Note: the PDK is modified. The flow below ran on ASAP7 with modified .lib files, in which the cells' delays, pin capacitances and power were randomly rescaled. The results are therefore not those of the original ASAP7. The other PDK files (.lef, .gds, wire RC) are unchanged.

**config.mk**
```make
export PLATFORM = asap7
export DESIGN_NAME = pipe_skid_latch
export DESIGN_NICKNAME = d
export VERILOG_FILES = /design/src/rtl/pipe_skid_latch.sv
export SDC_FILE = /design/constraint.sdc
export NUM_CORES = 1
export LEC_CHECK = 0
export BC_NLDM_LIB_FILES = /design/modified/asap7sc7p5t_AO_RVT_FF_nldm_211120.lib /design/modified/asap7sc7p5t_INVBUF_RVT_FF_nldm_220122.lib /design/modified/asap7sc7p5t_OA_RVT_FF_nldm_211120.lib /design/modified/asap7sc7p5t_SIMPLE_RVT_FF_nldm_211120.lib /design/modified/asap7sc7p5t_SEQ_RVT_FF_nldm_220123.lib
export BUFFER_PORTS_ARGS = -buffer_cell BUFx2_ASAP7_75t_R
export CAP_MARGIN = 15
export CORE_ASPECT_RATIO = 0.75
export CORE_MARGIN = 2
export CORE_UTILIZATION = 59
export CORNER = BC
export DETAILED_ROUTE_END_ITERATION = 10
export GPL_TIMING_DRIVEN = 1
export PLACE_DENSITY_LB_ADDON = 0.05
export SLEW_MARGIN = 5
export SYNTH_ARGS = -nofsm -noshare
export SYNTH_HDL_FRONTEND = slang
export SYNTH_SLANG_ARGS = --single-unit
```
**constraint.sdc**
```tcl
# times in ps, capacitances in fF
create_clock -name clk -period 330 [get_ports clk]
set_input_delay 16.5 -clock clk [delete_from_list [all_inputs] [get_ports clk]]
set_output_delay 16.5 -clock clk [all_outputs]
set_load 2 [all_outputs]
```
**src/rtl/pipe_skid_latch.sv**
```systemverilog
// pipe_skid_latch
//   Inter-stage pipeline latch (IF/ID, ID/EX, EX/MEM, MEM/WB) built as a
//   valid/ready handshake over a 2-entry skid buffer. A downstream stall
//   never drops or duplicates an entry; flush squashes everything held.
//   When no valid entry is at the output the latch presents a NOP bubble:
//   out_ctrl is all zero and out_instr is NOP_INSTR.
//
// Configuration macro:
//   PIPE_SKID_LATCH_STATS_EN  - when defined, builds saturating stall/bubble
//                               counters; otherwise both outputs are tied to 0.
//
// Ports:
//   clk        clock, all state updates on posedge
//   rst        synchronous active-high reset (priority over flush and fires)
//   flush      squash both held entries; a same-cycle input is discarded
//   in_valid   upstream presents an entry
//   in_ready   latch can accept (function of state only)
//   in_data    payload           (DATA_W)
//   in_ctrl    control bundle    (CTRL_W)
//   in_instr   instruction       (INSTR_W)
//   out_valid  head entry valid
//   out_ready  downstream accepts
//   out_data   head payload (stale contents during a bubble)
//   out_ctrl   head control, 0 during a bubble
//   out_instr  head instruction, NOP_INSTR during a bubble
//   stall_cnt  cycles with out_valid && !out_ready (stats build only)
//   bubble_cnt cycles with !out_valid (stats build only)

module pipe_skid_latch #(
    parameter int                 DATA_W    = 64,
    parameter int                 CTRL_W    = 16,
    parameter int                 INSTR_W   = 16,
    parameter logic [INSTR_W-1:0] NOP_INSTR = 16'h0800,
    parameter int                 STAT_W    = 16
) (
    input  logic               clk,
    input  logic               rst,
    input  logic               flush,
    input  logic               in_valid,
    output logic               in_ready,
    input  logic [DATA_W-1:0]  in_data,
    input  logic [CTRL_W-1:0]  in_ctrl,
    input  logic [INSTR_W-1:0] in_instr,
    output logic               out_valid,
    input  logic               out_ready,
    output logic [DATA_W-1:0]  out_data,
    output logic [CTRL_W-1:0]  out_ctrl,
    output logic [INSTR_W-1:0] out_instr,
    output logic [STAT_W-1:0]  stall_cnt,
    output logic [STAT_W-1:0]  bubble_cnt
);

    typedef enum logic [1:0] {
        EMPTY = 2'd0,
        ONE   = 2'd1,
        FULL  = 2'd2
    } state_t;

    state_t state_q;
    state_t state_d;

    logic in_fire;
    logic out_fire;

    // Head (H) is always what the output shows; skid (S) catches the one
    // entry accepted while the head is stalled.
    logic [DATA_W-1:0]  h_data_q;
    logic [CTRL_W-1:0]  h_ctrl_q;
    logic [INSTR_W-1:0] h_instr_q;
    logic [DATA_W-1:0]  s_data_q;
    logic [CTRL_W-1:0]  s_ctrl_q;
    logic [INSTR_W-1:0] s_instr_q;

    logic load_h_in;
    logic load_h_skid;
    logic load_s;

    assign in_fire  = in_valid && in_ready;
    assign out_fire = out_valid && out_ready;

    // State register
    always_ff @(posedge clk) begin
        if (rst) begin
            state_q <= EMPTY;
        end else begin
            state_q <= state_d;
        end
    end

    // Next-state logic
    always_comb begin
        state_d = state_q;
        case (state_q)
            EMPTY: begin
                if (in_fire) state_d = ONE;
            end
            ONE: begin
                if (in_fire && !out_fire)      state_d = FULL;
                else if (!in_fire && out_fire) state_d = EMPTY;
            end
            FULL: begin
                if (out_fire) state_d = ONE;
            end
            default: state_d = EMPTY;
        endcase
        if (flush) state_d = EMPTY;
    end

    // Output logic
    always_comb begin
        in_ready  = (state_q != FULL);
        out_valid = (state_q != EMPTY);
        out_data  = h_data_q;
        out_ctrl  = out_valid ? h_ctrl_q  : '0;
        out_instr = out_valid ? h_instr_q : NOP_INSTR;
    end

    // Payload moves are suppressed under flush: whatever is loaded would be
    // squashed anyway, and skipping the load keeps the stale head stable.
    assign load_h_in   = !flush && in_fire &&
                         ((state_q == EMPTY) || ((state_q == ONE) && out_fire));
    assign load_s      = !flush && in_fire && (state_q == ONE) && !out_fire;
    assign load_h_skid = !flush && (state_q == FULL) && out_fire;

    always_ff @(posedge clk) begin
        if (rst) begin
            h_data_q  <= '0;
            h_ctrl_q  <= '0;
            h_instr_q <= NOP_INSTR;
            s_data_q  <= '0;
            s_ctrl_q  <= '0;
            s_instr_q <= NOP_INSTR;
        end else begin
            if (load_h_in) begin
                h_data_q  <= in_data;
                h_ctrl_q  <= in_ctrl;
                h_instr_q <= in_instr;
            end else if (load_h_skid) begin
                h_data_q  <= s_data_q;
                h_ctrl_q  <= s_ctrl_q;
                h_instr_q <= s_instr_q;
            end
            if (load_s) begin
                s_data_q  <= in_data;
                s_ctrl_q  <= in_ctrl;
                s_instr_q <= in_instr;
            end
        end
    end

`ifdef PIPE_SKID_LATCH_STATS_EN
    logic [STAT_W-1:0] stall_q;
    logic [STAT_W-1:0] bubble_q;

    // Saturating increment: sticks at all-ones instead of wrapping.
    function automatic logic [STAT_W-1:0] sat_inc(input logic [STAT_W-1:0] v);
        return (&v) ? v : v + 1'b1;
    endfunction

    // Counters ignore flush; only rst clears them.
    always_ff @(posedge clk) begin
        if (rst) begin
            stall_q  <= '0;
            bubble_q <= '0;
        end else begin
            if (out_valid && !out_ready) stall_q <= sat_inc(stall_q);
            if (!out_valid)              bubble_q <= sat_inc(bubble_q);
        end
    end

    assign stall_cnt  = stall_q;
    assign bubble_cnt = bubble_q;
`else
    assign stall_cnt  = '0;
    assign bubble_cnt = '0;
`endif

endmodule

```
**asap7_excerpts/config.mk**
```make
# From asap7/config.mk (excerpt)
# A value set with ?= is a default, which the design's own settings replace.
export DONT_USE_CELLS          = *x1p*_ASAP7* *xp*_ASAP7*
export DONT_USE_CELLS          += SDF* ICG*
export PLACE_DENSITY ?= 0.60
export MIN_ROUTING_LAYER       ?= M2
export MIN_CLK_ROUTING_LAYER   ?= M4
export MAX_ROUTING_LAYER       ?= M7
```
**asap7_excerpts/tech.lef**
```lef
# From asap7/lef/asap7_tech_1x_201209.lef (excerpt)
LAYER M2
  TYPE ROUTING ;
  DIRECTION HORIZONTAL ;
  WIDTH 0.018 ;
  PITCH 0.045 0.036 ;
END M2
LAYER M3
  TYPE ROUTING ;
  DIRECTION VERTICAL ;
  PITCH 0.036 ;
  WIDTH 0.018 ;
END M3
LAYER M4
  TYPE ROUTING ;
  DIRECTION HORIZONTAL ;
  PITCH 0.048 ;
  WIDTH 0.024 ;
END M4
LAYER M5
  TYPE ROUTING ;
  DIRECTION VERTICAL ;
  PITCH 0.048 ;
  WIDTH 0.024 ;
END M5
LAYER M6
  TYPE ROUTING ;
  DIRECTION HORIZONTAL ;
  PITCH 0.064 ;
  WIDTH 0.032 ;
END M6
LAYER M7
  TYPE ROUTING ;
  DIRECTION VERTICAL ;
  PITCH 0.064 ;
  WIDTH 0.032 ;
  TYPE ROUTING ;
  DIRECTION VERTICAL ;
END M7
# From asap7/lef/asap7sc7p5t_28_R_1x_220121a.lef (excerpt)
SITE asap7sc7p5t
  CLASS CORE ;
  SIZE 0.054 BY 0.270 ;
END asap7sc7p5t
```
**asap7_excerpts/setRC.tcl**
```tcl
# From asap7/setRC.tcl (excerpt)
# kohm/um and fF/um, for estimates until the routed wires are extracted.
set_layer_rc -layer M2 -resistance 4.62311E-02 -capacitance 1.84542E-01
set_layer_rc -layer M3 -resistance 3.63251E-02 -capacitance 1.53955E-01
set_layer_rc -layer M4 -resistance 2.03083E-02 -capacitance 1.89434E-01
set_layer_rc -layer M5 -resistance 1.93005E-02 -capacitance 1.71593E-01
set_layer_rc -layer M6 -resistance 1.18619E-02 -capacitance 1.76146E-01
set_layer_rc -layer M7 -resistance 1.25311E-02 -capacitance 1.47030E-01
set_wire_rc -signal -resistance 3.23151E-02 -capacitance 1.73323E-01
set_wire_rc -clock -resistance 5.13971E-02 -capacitance 1.44549E-01
```
**asap7_excerpts/modified/cells.lib**
```liberty
/* modified .lib (not the original values) */
/* Excerpt of the modified library that the flow read. It holds, for a selection of cell families,
   the type with the most total area after synthesis. Some cells of the worst setup path after
   layout are included. Delay tables are given for some arcs of that path, cut to the rows and
   columns near its slews and loads. Where several tables fit an arc's edges, the slowest sets its
   delay; tables that set no delay on this path are left out. The other tables are samples, cut to
   their first index points. Units and nominal conditions, the same in each file, are given once.
   Other cells, attributes and tables are omitted. */
/* /design/modified/asap7sc7p5t_AO_RVT_FF_nldm_211120.lib (modified) */
library (asap7sc7p5t_AO_RVT_FF_nldm_211120) {
  delay_model : table_lookup;
  capacitive_load_unit (1,ff);
  leakage_power_unit : "1pW";
  time_unit : "1ps";
  voltage_unit : "1V";
  input_threshold_pct_fall : 50;
  input_threshold_pct_rise : 50;
  nom_voltage : 0.77;
  output_threshold_pct_fall : 50;
  output_threshold_pct_rise : 50;
  slew_lower_threshold_pct_fall : 10;
  slew_lower_threshold_pct_rise : 10;
  slew_upper_threshold_pct_fall : 90;
  slew_upper_threshold_pct_rise : 90;
  lu_table_template (delay_template_7x7_x1) {
    variable_1 : input_net_transition;
    variable_2 : total_output_net_capacitance;
  }
  cell (AO32x1_ASAP7_75t_R) {
    area : 0.11664;
    leakage_power () {
      value : 66.4604;
    }
    pin (Y) {
      direction : output;
      function : "(A1 * A2 * A3) + (B1 * B2)";
      timing () {
        related_pin : "A2";
        timing_sense : positive_unate;
        timing_type : combinational;
        when : "(A1 * A3 * B1 * !B2)";
        cell_fall (delay_template_7x7_x1) {
          index_1 ("5, 10, 20");
          index_2 ("0.72, 1.44, 2.88");
          values ( \
            "20.6472, 23.1351, 27.2999", \
            "21.8246, 24.3158, 28.4871", \
            "24.1673, 26.6512, 30.7932" \
          );
        }
      }
    }
    pin (A1) {
      direction : input;
      capacitance : 0.628204;
    }
    pin (A2) {
      direction : input;
      capacitance : 0.530803;
    }
    pin (A3) {
      direction : input;
      capacitance : 0.584716;
    }
    pin (B1) {
      direction : input;
      capacitance : 0.549077;
    }
    pin (B2) {
      direction : input;
      capacitance : 0.500691;
    }
  }
}
/* /design/modified/asap7sc7p5t_INVBUF_RVT_FF_nldm_220122.lib (modified) */
library (asap7sc7p5t_INVBUF_RVT_FF_nldm_211120) {
  lu_table_template (delay_template_7x7_x1) {
    variable_1 : input_net_transition;
    variable_2 : total_output_net_capacitance;
  }
  cell (BUFx24_ASAP7_75t_R) {
    area : 0.4374;
    pin (Y) {
      direction : output;
      function : "A";
      timing () {
        related_pin : "A";
        timing_sense : positive_unate;
        timing_type : combinational;
        cell_fall (delay_template_7x7_x1) {
          index_1 ("40, 80");
          index_2 ("23.04, 46.08, 92.16");
          values ( \
            "25.2794, 28.5549, 34.3433", \
            "32.2013, 35.6014, 41.553" \
          );
        }
      }
    }
    pin (A) {
      direction : input;
      capacitance : 2.32054;
    }
  }
  cell (BUFx2_ASAP7_75t_R) {
    area : 0.0729;
    leakage_power () {
      value : 67.8433;
    }
    pin (Y) {
      direction : output;
      function : "A";
    }
    pin (A) {
      direction : input;
      capacitance : 0.513567;
    }
  }
  cell (INVx1_ASAP7_75t_R) {
    area : 0.04374;
    leakage_power () {
      value : 20.222;
    }
    pin (Y) {
      direction : output;
      function : "!A";
      timing () {
        related_pin : "A";
        timing_sense : negative_unate;
        timing_type : combinational;
        cell_rise (delay_template_7x7_x1) {
          index_1 ("5, 10");
          index_2 ("0.72, 1.44, 2.88");
          values ( \
            "6.58952, 9.09509, 14.0014", \
            "8.46473, 11.2287, 16.1129" \
          );
        }
      }
    }
    pin (A) {
      direction : input;
      capacitance : 0.683716;
    }
  }
}
/* /design/modified/asap7sc7p5t_OA_RVT_FF_nldm_211120.lib (modified) */
library (asap7sc7p5t_OA_RVT_FF_nldm_211120) {
  lu_table_template (delay_template_7x7_x1) {
    variable_1 : input_net_transition;
    variable_2 : total_output_net_capacitance;
  }
  power_lut_template (power_template_7x7_x1) {
    variable_1 : input_transition_time;
    variable_2 : total_output_net_capacitance;
  }
  cell (OA211x2_ASAP7_75t_R) {
    area : 0.11664;
    leakage_power () {
      value : 76.909;
    }
    pin (Y) {
      direction : output;
      function : "(A1 * B * C) + (A2 * B * C)";
      timing () {
        related_pin : "A1";
        timing_sense : positive_unate;
        timing_type : combinational;
        cell_rise (delay_template_7x7_x1) {
          index_1 ("5, 10");
          index_2 ("1.44, 2.88");
          values ( \
            "27.4898, 31.5858", \
            "29.5058, 33.4658" \
          );
        }
      }
      internal_power () {
        related_pin : "C";
        when : "(!A1 * A2 * B)";
        rise_power (power_template_7x7_x1) {
          index_1 ("5, 10, 20");
          index_2 ("1.44, 2.88");
          values ( \
            "0.331363, 0.340026", \
            "0.32829, 0.33666", \
            "0.324476, 0.331547" \
          );
        }
      }
    }
    pin (A1) {
      direction : input;
      capacitance : 0.557401;
    }
    pin (A2) {
      direction : input;
      capacitance : 0.587532;
    }
    pin (B) {
      direction : input;
      capacitance : 0.450128;
    }
    pin (C) {
      direction : input;
      capacitance : 0.460679;
    }
  }
}
/* /design/modified/asap7sc7p5t_SIMPLE_RVT_FF_nldm_211120.lib (modified) */
library (asap7sc7p5t_SIMPLE_RVT_FF_nldm_250407) {
  lu_table_template (delay_template_7x7) {
    variable_1 : input_net_transition;
    variable_2 : total_output_net_capacitance;
  }
  power_lut_template (power_template_7x7) {
    variable_1 : input_transition_time;
    variable_2 : total_output_net_capacitance;
  }
  cell (AND2x2_ASAP7_75t_R) {
    area : 0.08748;
    cell_leakage_power : 56.6615;
    leakage_power () {
      value : 56.6615;
    }
    pin (Y) {
      direction : output;
      function : "(A * B)";
      timing () {
        related_pin : "A";
        timing_sense : positive_unate;
        timing_type : combinational;
        cell_rise (delay_template_7x7) {
          index_1 ("5, 10");
          index_2 ("1.44, 2.88");
          values ( \
            "13.9268, 16.3115", \
            "14.8564, 17.2388" \
          );
        }
      }
    }
    pin (A) {
      direction : input;
      capacitance : 0.429801;
    }
    pin (B) {
      direction : input;
      capacitance : 0.438528;
    }
  }
  cell (NAND2x1_ASAP7_75t_R) {
    area : 0.08748;
    cell_leakage_power : 42.3532;
    leakage_power () {
      value : 42.3532;
    }
    pin (Y) {
      direction : output;
      function : "(!A) + (!B)";
      internal_power () {
        related_pin : "B";
        rise_power (power_template_7x7) {
          index_1 ("5, 10, 20");
          index_2 ("0.72, 1.44, 2.88");
          values ( \
            "0.398848, 0.436069, 0.470127", \
            "0.363773, 0.396066, 0.433629", \
            "0.351373, 0.370692, 0.39661" \
          );
        }
      }
    }
    pin (A) {
      direction : input;
      capacitance : 0.841604;
    }
    pin (B) {
      direction : input;
      capacitance : 0.842829;
    }
  }
  cell (NAND2x2_ASAP7_75t_R) {
    area : 0.1458;
    pin (Y) {
      direction : output;
      function : "(!A) + (!B)";
      timing () {
        related_pin : "A";
        timing_sense : negative_unate;
        timing_type : combinational;
        cell_fall (delay_template_7x7) {
          index_1 ("40, 80");
          index_2 ("1.44, 2.88, 5.76");
          values ( \
            "7.16422, 9.17301, 12.5011", \
            "7.96017, 10.6771, 15.0855" \
          );
        }
      }
    }
    pin (A) {
      direction : input;
      capacitance : 1.63729;
    }
    pin (B) {
      direction : input;
      capacitance : 1.73297;
    }
  }
  cell (NOR2x1_ASAP7_75t_R) {
    area : 0.08748;
    cell_leakage_power : 20.6428;
    leakage_power () {
      value : 20.6428;
    }
    pin (Y) {
      direction : output;
      function : "(!A * !B)";
      timing () {
        related_pin : "A";
        timing_sense : negative_unate;
        timing_type : combinational;
        cell_rise (delay_template_7x7) {
          index_1 ("5, 10");
          index_2 ("0.72, 1.44, 2.88");
          values ( \
            "6.17799, 7.89804, 11.2622", \
            "7.28769, 9.06264, 12.4437" \
          );
        }
      }
    }
    pin (A) {
      direction : input;
      capacitance : 0.838869;
    }
    pin (B) {
      direction : input;
      capacitance : 0.850226;
    }
  }
  cell (OR2x2_ASAP7_75t_R) {
    area : 0.08748;
    cell_leakage_power : 49.1275;
    leakage_power () {
      value : 49.1275;
    }
    pin (Y) {
      direction : output;
      function : "(A) + (B)";
      timing () {
        related_pin : "B";
        timing_sense : positive_unate;
        timing_type : combinational;
        cell_fall (delay_template_7x7) {
          index_1 ("80, 160");
          index_2 ("1.44, 2.88");
          values ( \
            "41.8719, 45.3749", \
            "53.5249, 57.3788" \
          );
        }
      }
    }
    pin (A) {
      direction : input;
      capacitance : 0.57986;
    }
    pin (B) {
      direction : input;
      capacitance : 0.577762;
    }
  }
  cell (OR3x4_ASAP7_75t_R) {
    area : 0.13122;
    pin (Y) {
      direction : output;
      function : "(A) + (B) + (C)";
      timing () {
        related_pin : "C";
        timing_sense : positive_unate;
        timing_type : combinational;
        cell_fall (delay_template_7x7) {
          index_1 ("10, 20");
          index_2 ("11.52, 23.04, 46.08, 92.16");
          values ( \
            "57.991, 69.6927, 89.7522, 126.551", \
            "60.2069, 71.9213, 91.9689, 128.848" \
          );
        }
      }
    }
    pin (A) {
      direction : input;
      capacitance : 0.660991;
    }
    pin (B) {
      direction : input;
      capacitance : 0.619443;
    }
    pin (C) {
      direction : input;
      capacitance : 0.648697;
    }
  }
  cell (TIELOx1_ASAP7_75t_R) {
    area : 0.04374;
    cell_leakage_power : 0.624966;
    leakage_power () {
      value : 0.624966;
    }
    pin (L) {
      direction : output;
      function : "0";
    }
  }
}
/* /design/modified/asap7sc7p5t_SEQ_RVT_FF_nldm_220123.lib (modified) */
library (asap7sc7p5t_SEQ_RVT_FF_nldm_220123) {
  lu_table_template (delay_template_7x7) {
    variable_1 : input_net_transition;
    variable_2 : total_output_net_capacitance;
  }
  power_lut_template (passive_power_template_7x1) {
    variable_1 : input_transition_time;
  }
  cell (DFFHQNx1_ASAP7_75t_R) {
    area : 0.2916;
    leakage_power () {
      value : 117.544;
    }
    pin (QN) {
      direction : output;
      function : "IQN";
      timing () {
        related_pin : "CLK";
        timing_sense : non_unate;
        timing_type : rising_edge;
        cell_rise (delay_template_7x7) {
          index_1 ("10, 20");
          index_2 ("2.88, 5.76, 11.52");
          values ( \
            "54.2088, 65.4474, 85.0923", \
            "57.405, 68.6202, 88.2473" \
          );
        }
      }
    }
    pin (CLK) {
      direction : input;
      capacitance : 0.53767;
      internal_power () {
        when : "(!D * !QN)";
        fall_power (passive_power_template_7x1) {
          index_1 ("5, 10");
          values ( \
            "0.883225, 0.876096" \
          );
        }
      }
    }
    pin (D) {
      direction : input;
      capacitance : 0.639991;
    }
    ff (IQN,IQNN) {
      clocked_on : "CLK";
      next_state : "!D";
    }
  }
}
```
Results with the modified .lib:
# Yosys cells after proc, flatten, opt, wreduce, memory -nomap -nowiden
# Index checks and enable logic that the tools add are counted.
# totals
output_inout_bits	130
elab_cells	46
regBits	194
in_bits	101
rom_bits	0
latch_bits	0
memories	0
ram_bits	0
# classes
div_mod_pow	0
n_bitwise	0
eq_ne	6
muxes	13
mul	0
reduce_logical	20
order_cmp	0
n_addsub	0
n_shift	0
# op_table
operator	count
64-bit 2-to-1 mux	2
16-bit 2-to-1 mux	6
1-bit logical AND	11
2-bit 2-to-1 mux	4
2-bit != test (second input constant)	3
2-bit one-hot mux with 3 select lines	1
2-bit nonzero test	2
1-bit zero test	3
3-bit != test (second input constant)	1
3-bit AND reduction	1
2-bit by 1-bit equality test with 1-bit output (second input constant)	1
2-bit equality test (second input constant)	1
2-bit zero test	1
2-bit OR reduction	1
1-bit logical OR	1

# Depth between registers and ports, before layout
# logic_depth
ltp_word	7
mapped_depth	8
ltp_nobuf	4

# Least setup slack after synthesis
# No wires, ideal clock.
# synth_path
path_kind	reg-to-reg
from	reg state_q[0]
to	reg h_data_q[0], in the netlist out_data[0]
required_ps	311.0
period_less_slack_ps	192.0
t_arrival_ps	173.0
slack_ps	138.0
path_stages_with_launch	9
n_path_buf	4
setup_ps	19.0
path_cell_list	DFFHQNx1 -> BUFx4f -> NOR2x2 -> OR3x1 -> BUFx3 -> BUFx3 -> BUFx2 -> NAND2x1 -> AO32x1
# synth_between
elab_chain_cells	6
word_cells_on_any_way	15
classes_between	eq/ne (3); mux (1); reduce/logical (11)
# synth_rtl
item	line_no	rtl
start: declaration	59	state_t state_q;
start signal: assignment	86	state_q <= state_d;
2-bit nonzero test	112	out_valid = (state_q != EMPTY);
1-bit logical AND	79	assign out_fire = out_valid && out_ready;
1-bit logical AND	121	((state_q == EMPTY) || ((state_q == ONE) && out_fire));
1-bit logical OR	121	
1-bit logical AND	120	assign load_h_in = !flush && in_fire &&
64-bit 2-to-1 mux or 2-bit nonzero test (tied branches)	n/a	
end signal: assignment	135	h_data_q <= in_data;
end signal: assignment	139	h_data_q <= s_data_q;
end: declaration	67	logic [DATA_W-1:0] h_data_q;
# Several ways; a longest one is shown, not always the timed one.
# A chain may end at the register's enable or synchronous reset.

# Worst setup path in the final report
# layout_path
from	reg state_q[1]
to	reg h_ctrl_q[5]
# layout_between
elab_chain_cells	6
word_cells_on_any_way	15
classes_between	eq/ne (3); mux (1); reduce/logical (11)
# layout_rtl
item	line_no	rtl
2-bit nonzero test	112	
1-bit logical AND	79	
1-bit logical AND	121	
1-bit logical OR	121	
1-bit logical AND	120	
16-bit 2-to-1 mux or 2-bit nonzero test (tied branches)	n/a	
end signal: assignment	136	h_ctrl_q <= in_ctrl;
end signal: assignment	140	h_ctrl_q <= s_ctrl_q;
end: declaration	68	logic [CTRL_W-1:0] h_ctrl_q;
# Several ways; a longest one is shown, not always the timed one.

# Use of the excerpt's cells after synthesis
# synth_cell_usage
cell	count	area_um2
DFFHQNx1	194	56.570
NAND2x1	197	17.234
OA211x2	97	11.314
AO32x1	94	10.964
OR2x2	95	8.311
BUFx2	83	6.051
INVx1	103	4.505
AND2x2	33	2.887
NOR2x1	2	0.175
NAND2x2	1	0.146
TIELOx1	1	0.044
types not in the excerpt (14)	43	4.141
total	943	122.341

# Slew, load and delay along the final worst setup path
# Extracted parasitics: loads include the wires, and delays are computed at the effective capacitance, not at the whole load.
# layout_path_start
path_kind	reg-to-reg
launch_clk_at_ps	46.7
# layout_path_arcs
cell	pins	edges	input_wire_delay_ps	input_slew_ps	load_cap_fF	cell_delay_ps
DFFHQNx1	CLK->QN	rise->rise	0.0	11.0	6.11	66.6
NAND2x2	A->Y	rise->fall	0.9	55.4	5.07	12.4
OR3x4	C->Y	fall->fall	0.3	17.3	23.88	70.6
BUFx24	A->Y	fall->fall	1.1	57.3	67.68	27.3
OR2x2	B->Y	fall->fall	41.6	131.3	0.56	47.1
AO32x1	A2->Y	fall->fall	0.0	12.8	0.72	22.5
# layout_capture
t_arrival_ps	337.2
required_ps	372.5
slack_ps	35.4

Results with the modified .lib:
==> impl_metrics.env <==
export IMPL_switchingPower_uw=495
export IMPL_postCtsSetupRepairBufs=0
export IMPL_pwr_share_seq=0.491
export IMPL_hold_buffers=103
export IMPL_clkTransAtPathRegs_ps=14
export IMPL_synthFlopType="DFFHQNx1"
export IMPL_r2r_end="h_ctrl_q[5]$_SDFFE_PP0P_"
export IMPL_post_drt_wl_per_cell_um=2.02
export IMPL_combPwrFrac=0.121
export IMPL_vias_per_cell=6.82
export IMPL_startpoint_type="register"
export IMPL_place_area_sq_um=134
export IMPL_synth_sequential_area_ratio=0.462
export IMPL_io_pins=231
export IMPL_path_buf_inv=1
export IMPL_synth_simple_gate_area_frac=0.241
export IMPL_start_util=0.609
export IMPL_ant_nets=0
export IMPL_drive_gt1_frac=0.491
export IMPL_drc_errors=0
export IMPL_drv_slew=0
export IMPL_synthAdderAreaFrac=0
export IMPL_post_route_util=0.747
export IMPL_dieWidth_um=20.6
export IMPL_ctsLongestPathBuffers=2
export IMPL_cts_root_buf="BUFx4"
export IMPL_areaGrowthSynthToFinish_pct=22.6
export IMPL_p_int_uw=1800
export IMPL_startpoint="state_q[1]$_SDFFE_PP0P_"
export IMPL_synth_most_common_cell="NAND2x1"
export IMPL_core_area_sq_um=201
export IMPL_post_cts_resized=0
export IMPL_grt_use_total=0.0920
export IMPL_min_period_ps=295
export IMPL_crit_family="simple AND/OR/NAND/NOR gates"
export IMPL_htreeDepth=4
export IMPL_setup_viol=0
export IMPL_synth_compound_area_share=0.190
export IMPL_die_h_um=16.5
export IMPL_grt_max_degree=81
export IMPL_finalWirelength_mm=2.70
export IMPL_vias=9080
export IMPL_path_class="register to register"
export IMPL_vdd_drop_max_mv=8.76
export IMPL_dpl_worst_slack_ps=78.7
export IMPL_slew_headroom=0.585
export IMPL_crit_path_top_delay_cell="OR3x4"
export IMPL_drt_m2_wl_mm=1.02
export IMPL_reg2reg_depth=5
export IMPL_synthArstFlopShare=0
export IMPL_stdcell_area_sq_um=150
export IMPL_fin_crit_sh=0.893
export IMPL_cp_end_kind="register"
export IMPL_overflow=0
export IMPL_synth_top_cell_area_share=0.462
export IMPL_min_delay_path_class="primary input to register"
export IMPL_place_detailed_hpwl_mm=1.78
export IMPL_wl_m3_mm=1.20
export IMPL_crit_cells=5
export IMPL_reg2reg_from="state_q[1]$_SDFFE_PP0P_"
export IMPL_syn_area_sq_um=122
export IMPL_ys_seq_elements=194
export IMPL_ys_types=25
export IMPL_m4WireLength_um=330
export IMPL_fin_setup_tns_ps=0
export IMPL_cp_data_arrival_time_ps=337
export IMPL_io_buffers=198
export IMPL_max_cap_violations=0
export IMPL_synth_comb_area_leader="simple AND/OR/NAND/NOR gates"
export IMPL_fin_nets=1329
export IMPL_cts_tree="done"
export IMPL_cp_max_fo=80
export IMPL_insertedDiodeCount=0
export IMPL_synthCells=943
export IMPL_status="complete, no violations"
export IMPL_grt_pass1_vias=8071
export IMPL_cts_sinks=194
export IMPL_synth_common_cells="197 x NAND2x1, 194 x DFFHQNx1, 103 x INVx1"
export IMPL_power_density_nw_per_um2=15300
export IMPL_place_gp_congestion=0.548
export IMPL_timing_fmax_ghz=3.39
export IMPL_finalClockSkew_ps=5.92
export IMPL_drt_iter0_drc=316
export IMPL_cts_buffers=17
export IMPL_power_leakage_uw=0.0701
export IMPL_synthXorXnorAreaFrac=0
export IMPL_grt_pass1_wl_mm=4.12
export IMPL_required_ps=373
export IMPL_path_cells="NAND2x2, OR3x4, BUFx24, OR2x2, AO32x1"
export IMPL_crit_end="h_ctrl_q[5]$_SDFFE_PP0P_"
export IMPL_hold_viol_final=0
export IMPL_reg2reg_slack_ps=35
export IMPL_die_area_sq_um=340
export IMPL_clkLatencyLatePin_ps=50
export IMPL_yosys_area_top_type="DFFHQNx1"
export IMPL_worst_pin_slew_ps=133
export IMPL_num_rows=45
export IMPL_firstDrtPassIters=4
export IMPL_ys_warn_count=1
export IMPL_rsz0062_at_grt="false"
export IMPL_clkPwrFrac=0.388
export IMPL_switching_share=0.216
export IMPL_setup_ws_ps=35.4
export IMPL_slowest_delay_ps=71
export IMPL_synth_area_leaders="DFFHQNx1 46%, NAND2x1 14%, OA211x2 9.2%"
export IMPL_avgSynthCellArea_sq_um=0.130
export IMPL_power_uw=2290
[metal layers]
metal / track usage / share of wire / up-vias
M1: - / - / 3662
M2: 0.206 / 0.38 / 4707
M3: 0.170 / 0.45 / 580
M4: 0.0454 / 0.12 / 131
M5: 0.0294 / 0.054 / 0
M6: 0 / 0 / 0
M7: 0 / 0 / -
[cells by family (layout without fill, tap and decap cells)]
| group | after synthesis | count (layout) |
|---|---|---|
| other | 1 | 32 |
| AND/OR/NAND/NOR | 335 | 335 |
| AO/OA/AOI/OAI | 200 | 200 |
| buffers and inverters | 213 | 480 |
| flip-flops | 194 | 194 |
[worst min-delay path by stage]
stage                 from                          to  slack (ps)  cells after the start
2_1_floorplan          rst  s_instr_q[11]$_SDFFE_PP1P_          17                      1
3_3_place_gp           rst  s_instr_q[11]$_SDFFE_PP1P_          32                      2
3_5_place_dp           rst  s_instr_q[11]$_SDFFE_PP1P_          32                      2
4_1_cts        in_data[48]   s_data_q[48]$_SDFFE_PP0P_       0.005                      3
5_1_grt        in_instr[7]   s_instr_q[7]$_SDFFE_PP0P_        0.03                      3
6_report       in_data[18]   s_data_q[18]$_SDFFE_PP0P_           1                      3
[registers in the layout, indices dropped and copies added (netlist names)]
register,count
h_ctrl_q,16
h_instr_q,16
s_ctrl_q,16
out_data,64
s_instr_q,16
s_data_q,64
state_q,2
[per-stage QoR]
stage / cells / hold WS (ps)
2_1_floorplan: 974 / 16.8
3_3_place_gp: 1168 / 32.3
3_5_place_dp: 1168 / 32.4
4_1_cts: 1303 / 0.00455
5_1_grt: 1331 / 0.0276
6_report: 1331 / 1.16
[power groups by stage]
stage,clock network [uW],logic [uW],registers [uW]
2_1_floorplan,0,174,1160
3_3_place_gp,0,226,1160
3_5_place_dp,0,227,1160
4_1_cts,896,264,1130
5_1_grt,922,288,1130
6_report,891,278,1130
[layout make-up]
type / count / area, sq um
Inverter: 103 / 4.52
Timing Repair Buffer: 345 / 26.0
Sequential cell: 194 / 56.6
Clock inverter: 12 / 2.06
Clock buffer: 20 / 3.92
Fill cell: 1054 / 50.8
Tap cell: 90 / 2.62
Multi-Input combinational cell: 535 / 52.8
Tie cell: 32 / 1.40
[worst register-to-register path, stage by stage, from the launching register on]
cell,delay (ps)
DFFHQNx1,67
NAND2x2,13
OR3x4,71
BUFx24,28
OR2x2,89
AO32x1,23
[placed cells by master (no fill, tap or decap), types with 4 or more instances in the layout]
| cell type | synthesis | routed |
|---|---|---|
| TIELOx1 | 1 | 32 |
| AO32x1 | 94 | 94 |
| BUFx2 | 83 | 329 |
| INVx5 | 0 | 5 |
| BUFx6f | 0 | 5 |
| AND2x2 | 33 | 33 |
| DFFHQNx1 | 194 | 194 |
| OR2x2 | 95 | 95 |
| INVx1 | 103 | 102 |
| BUFx10 | 0 | 16 |
| OA211x2 | 97 | 97 |
| CKINVDCx8 | 0 | 4 |
| NAND2x1 | 197 | 197 |
| BUFx3 | 26 | 10 |
Power figures use the tool's default switching activity.
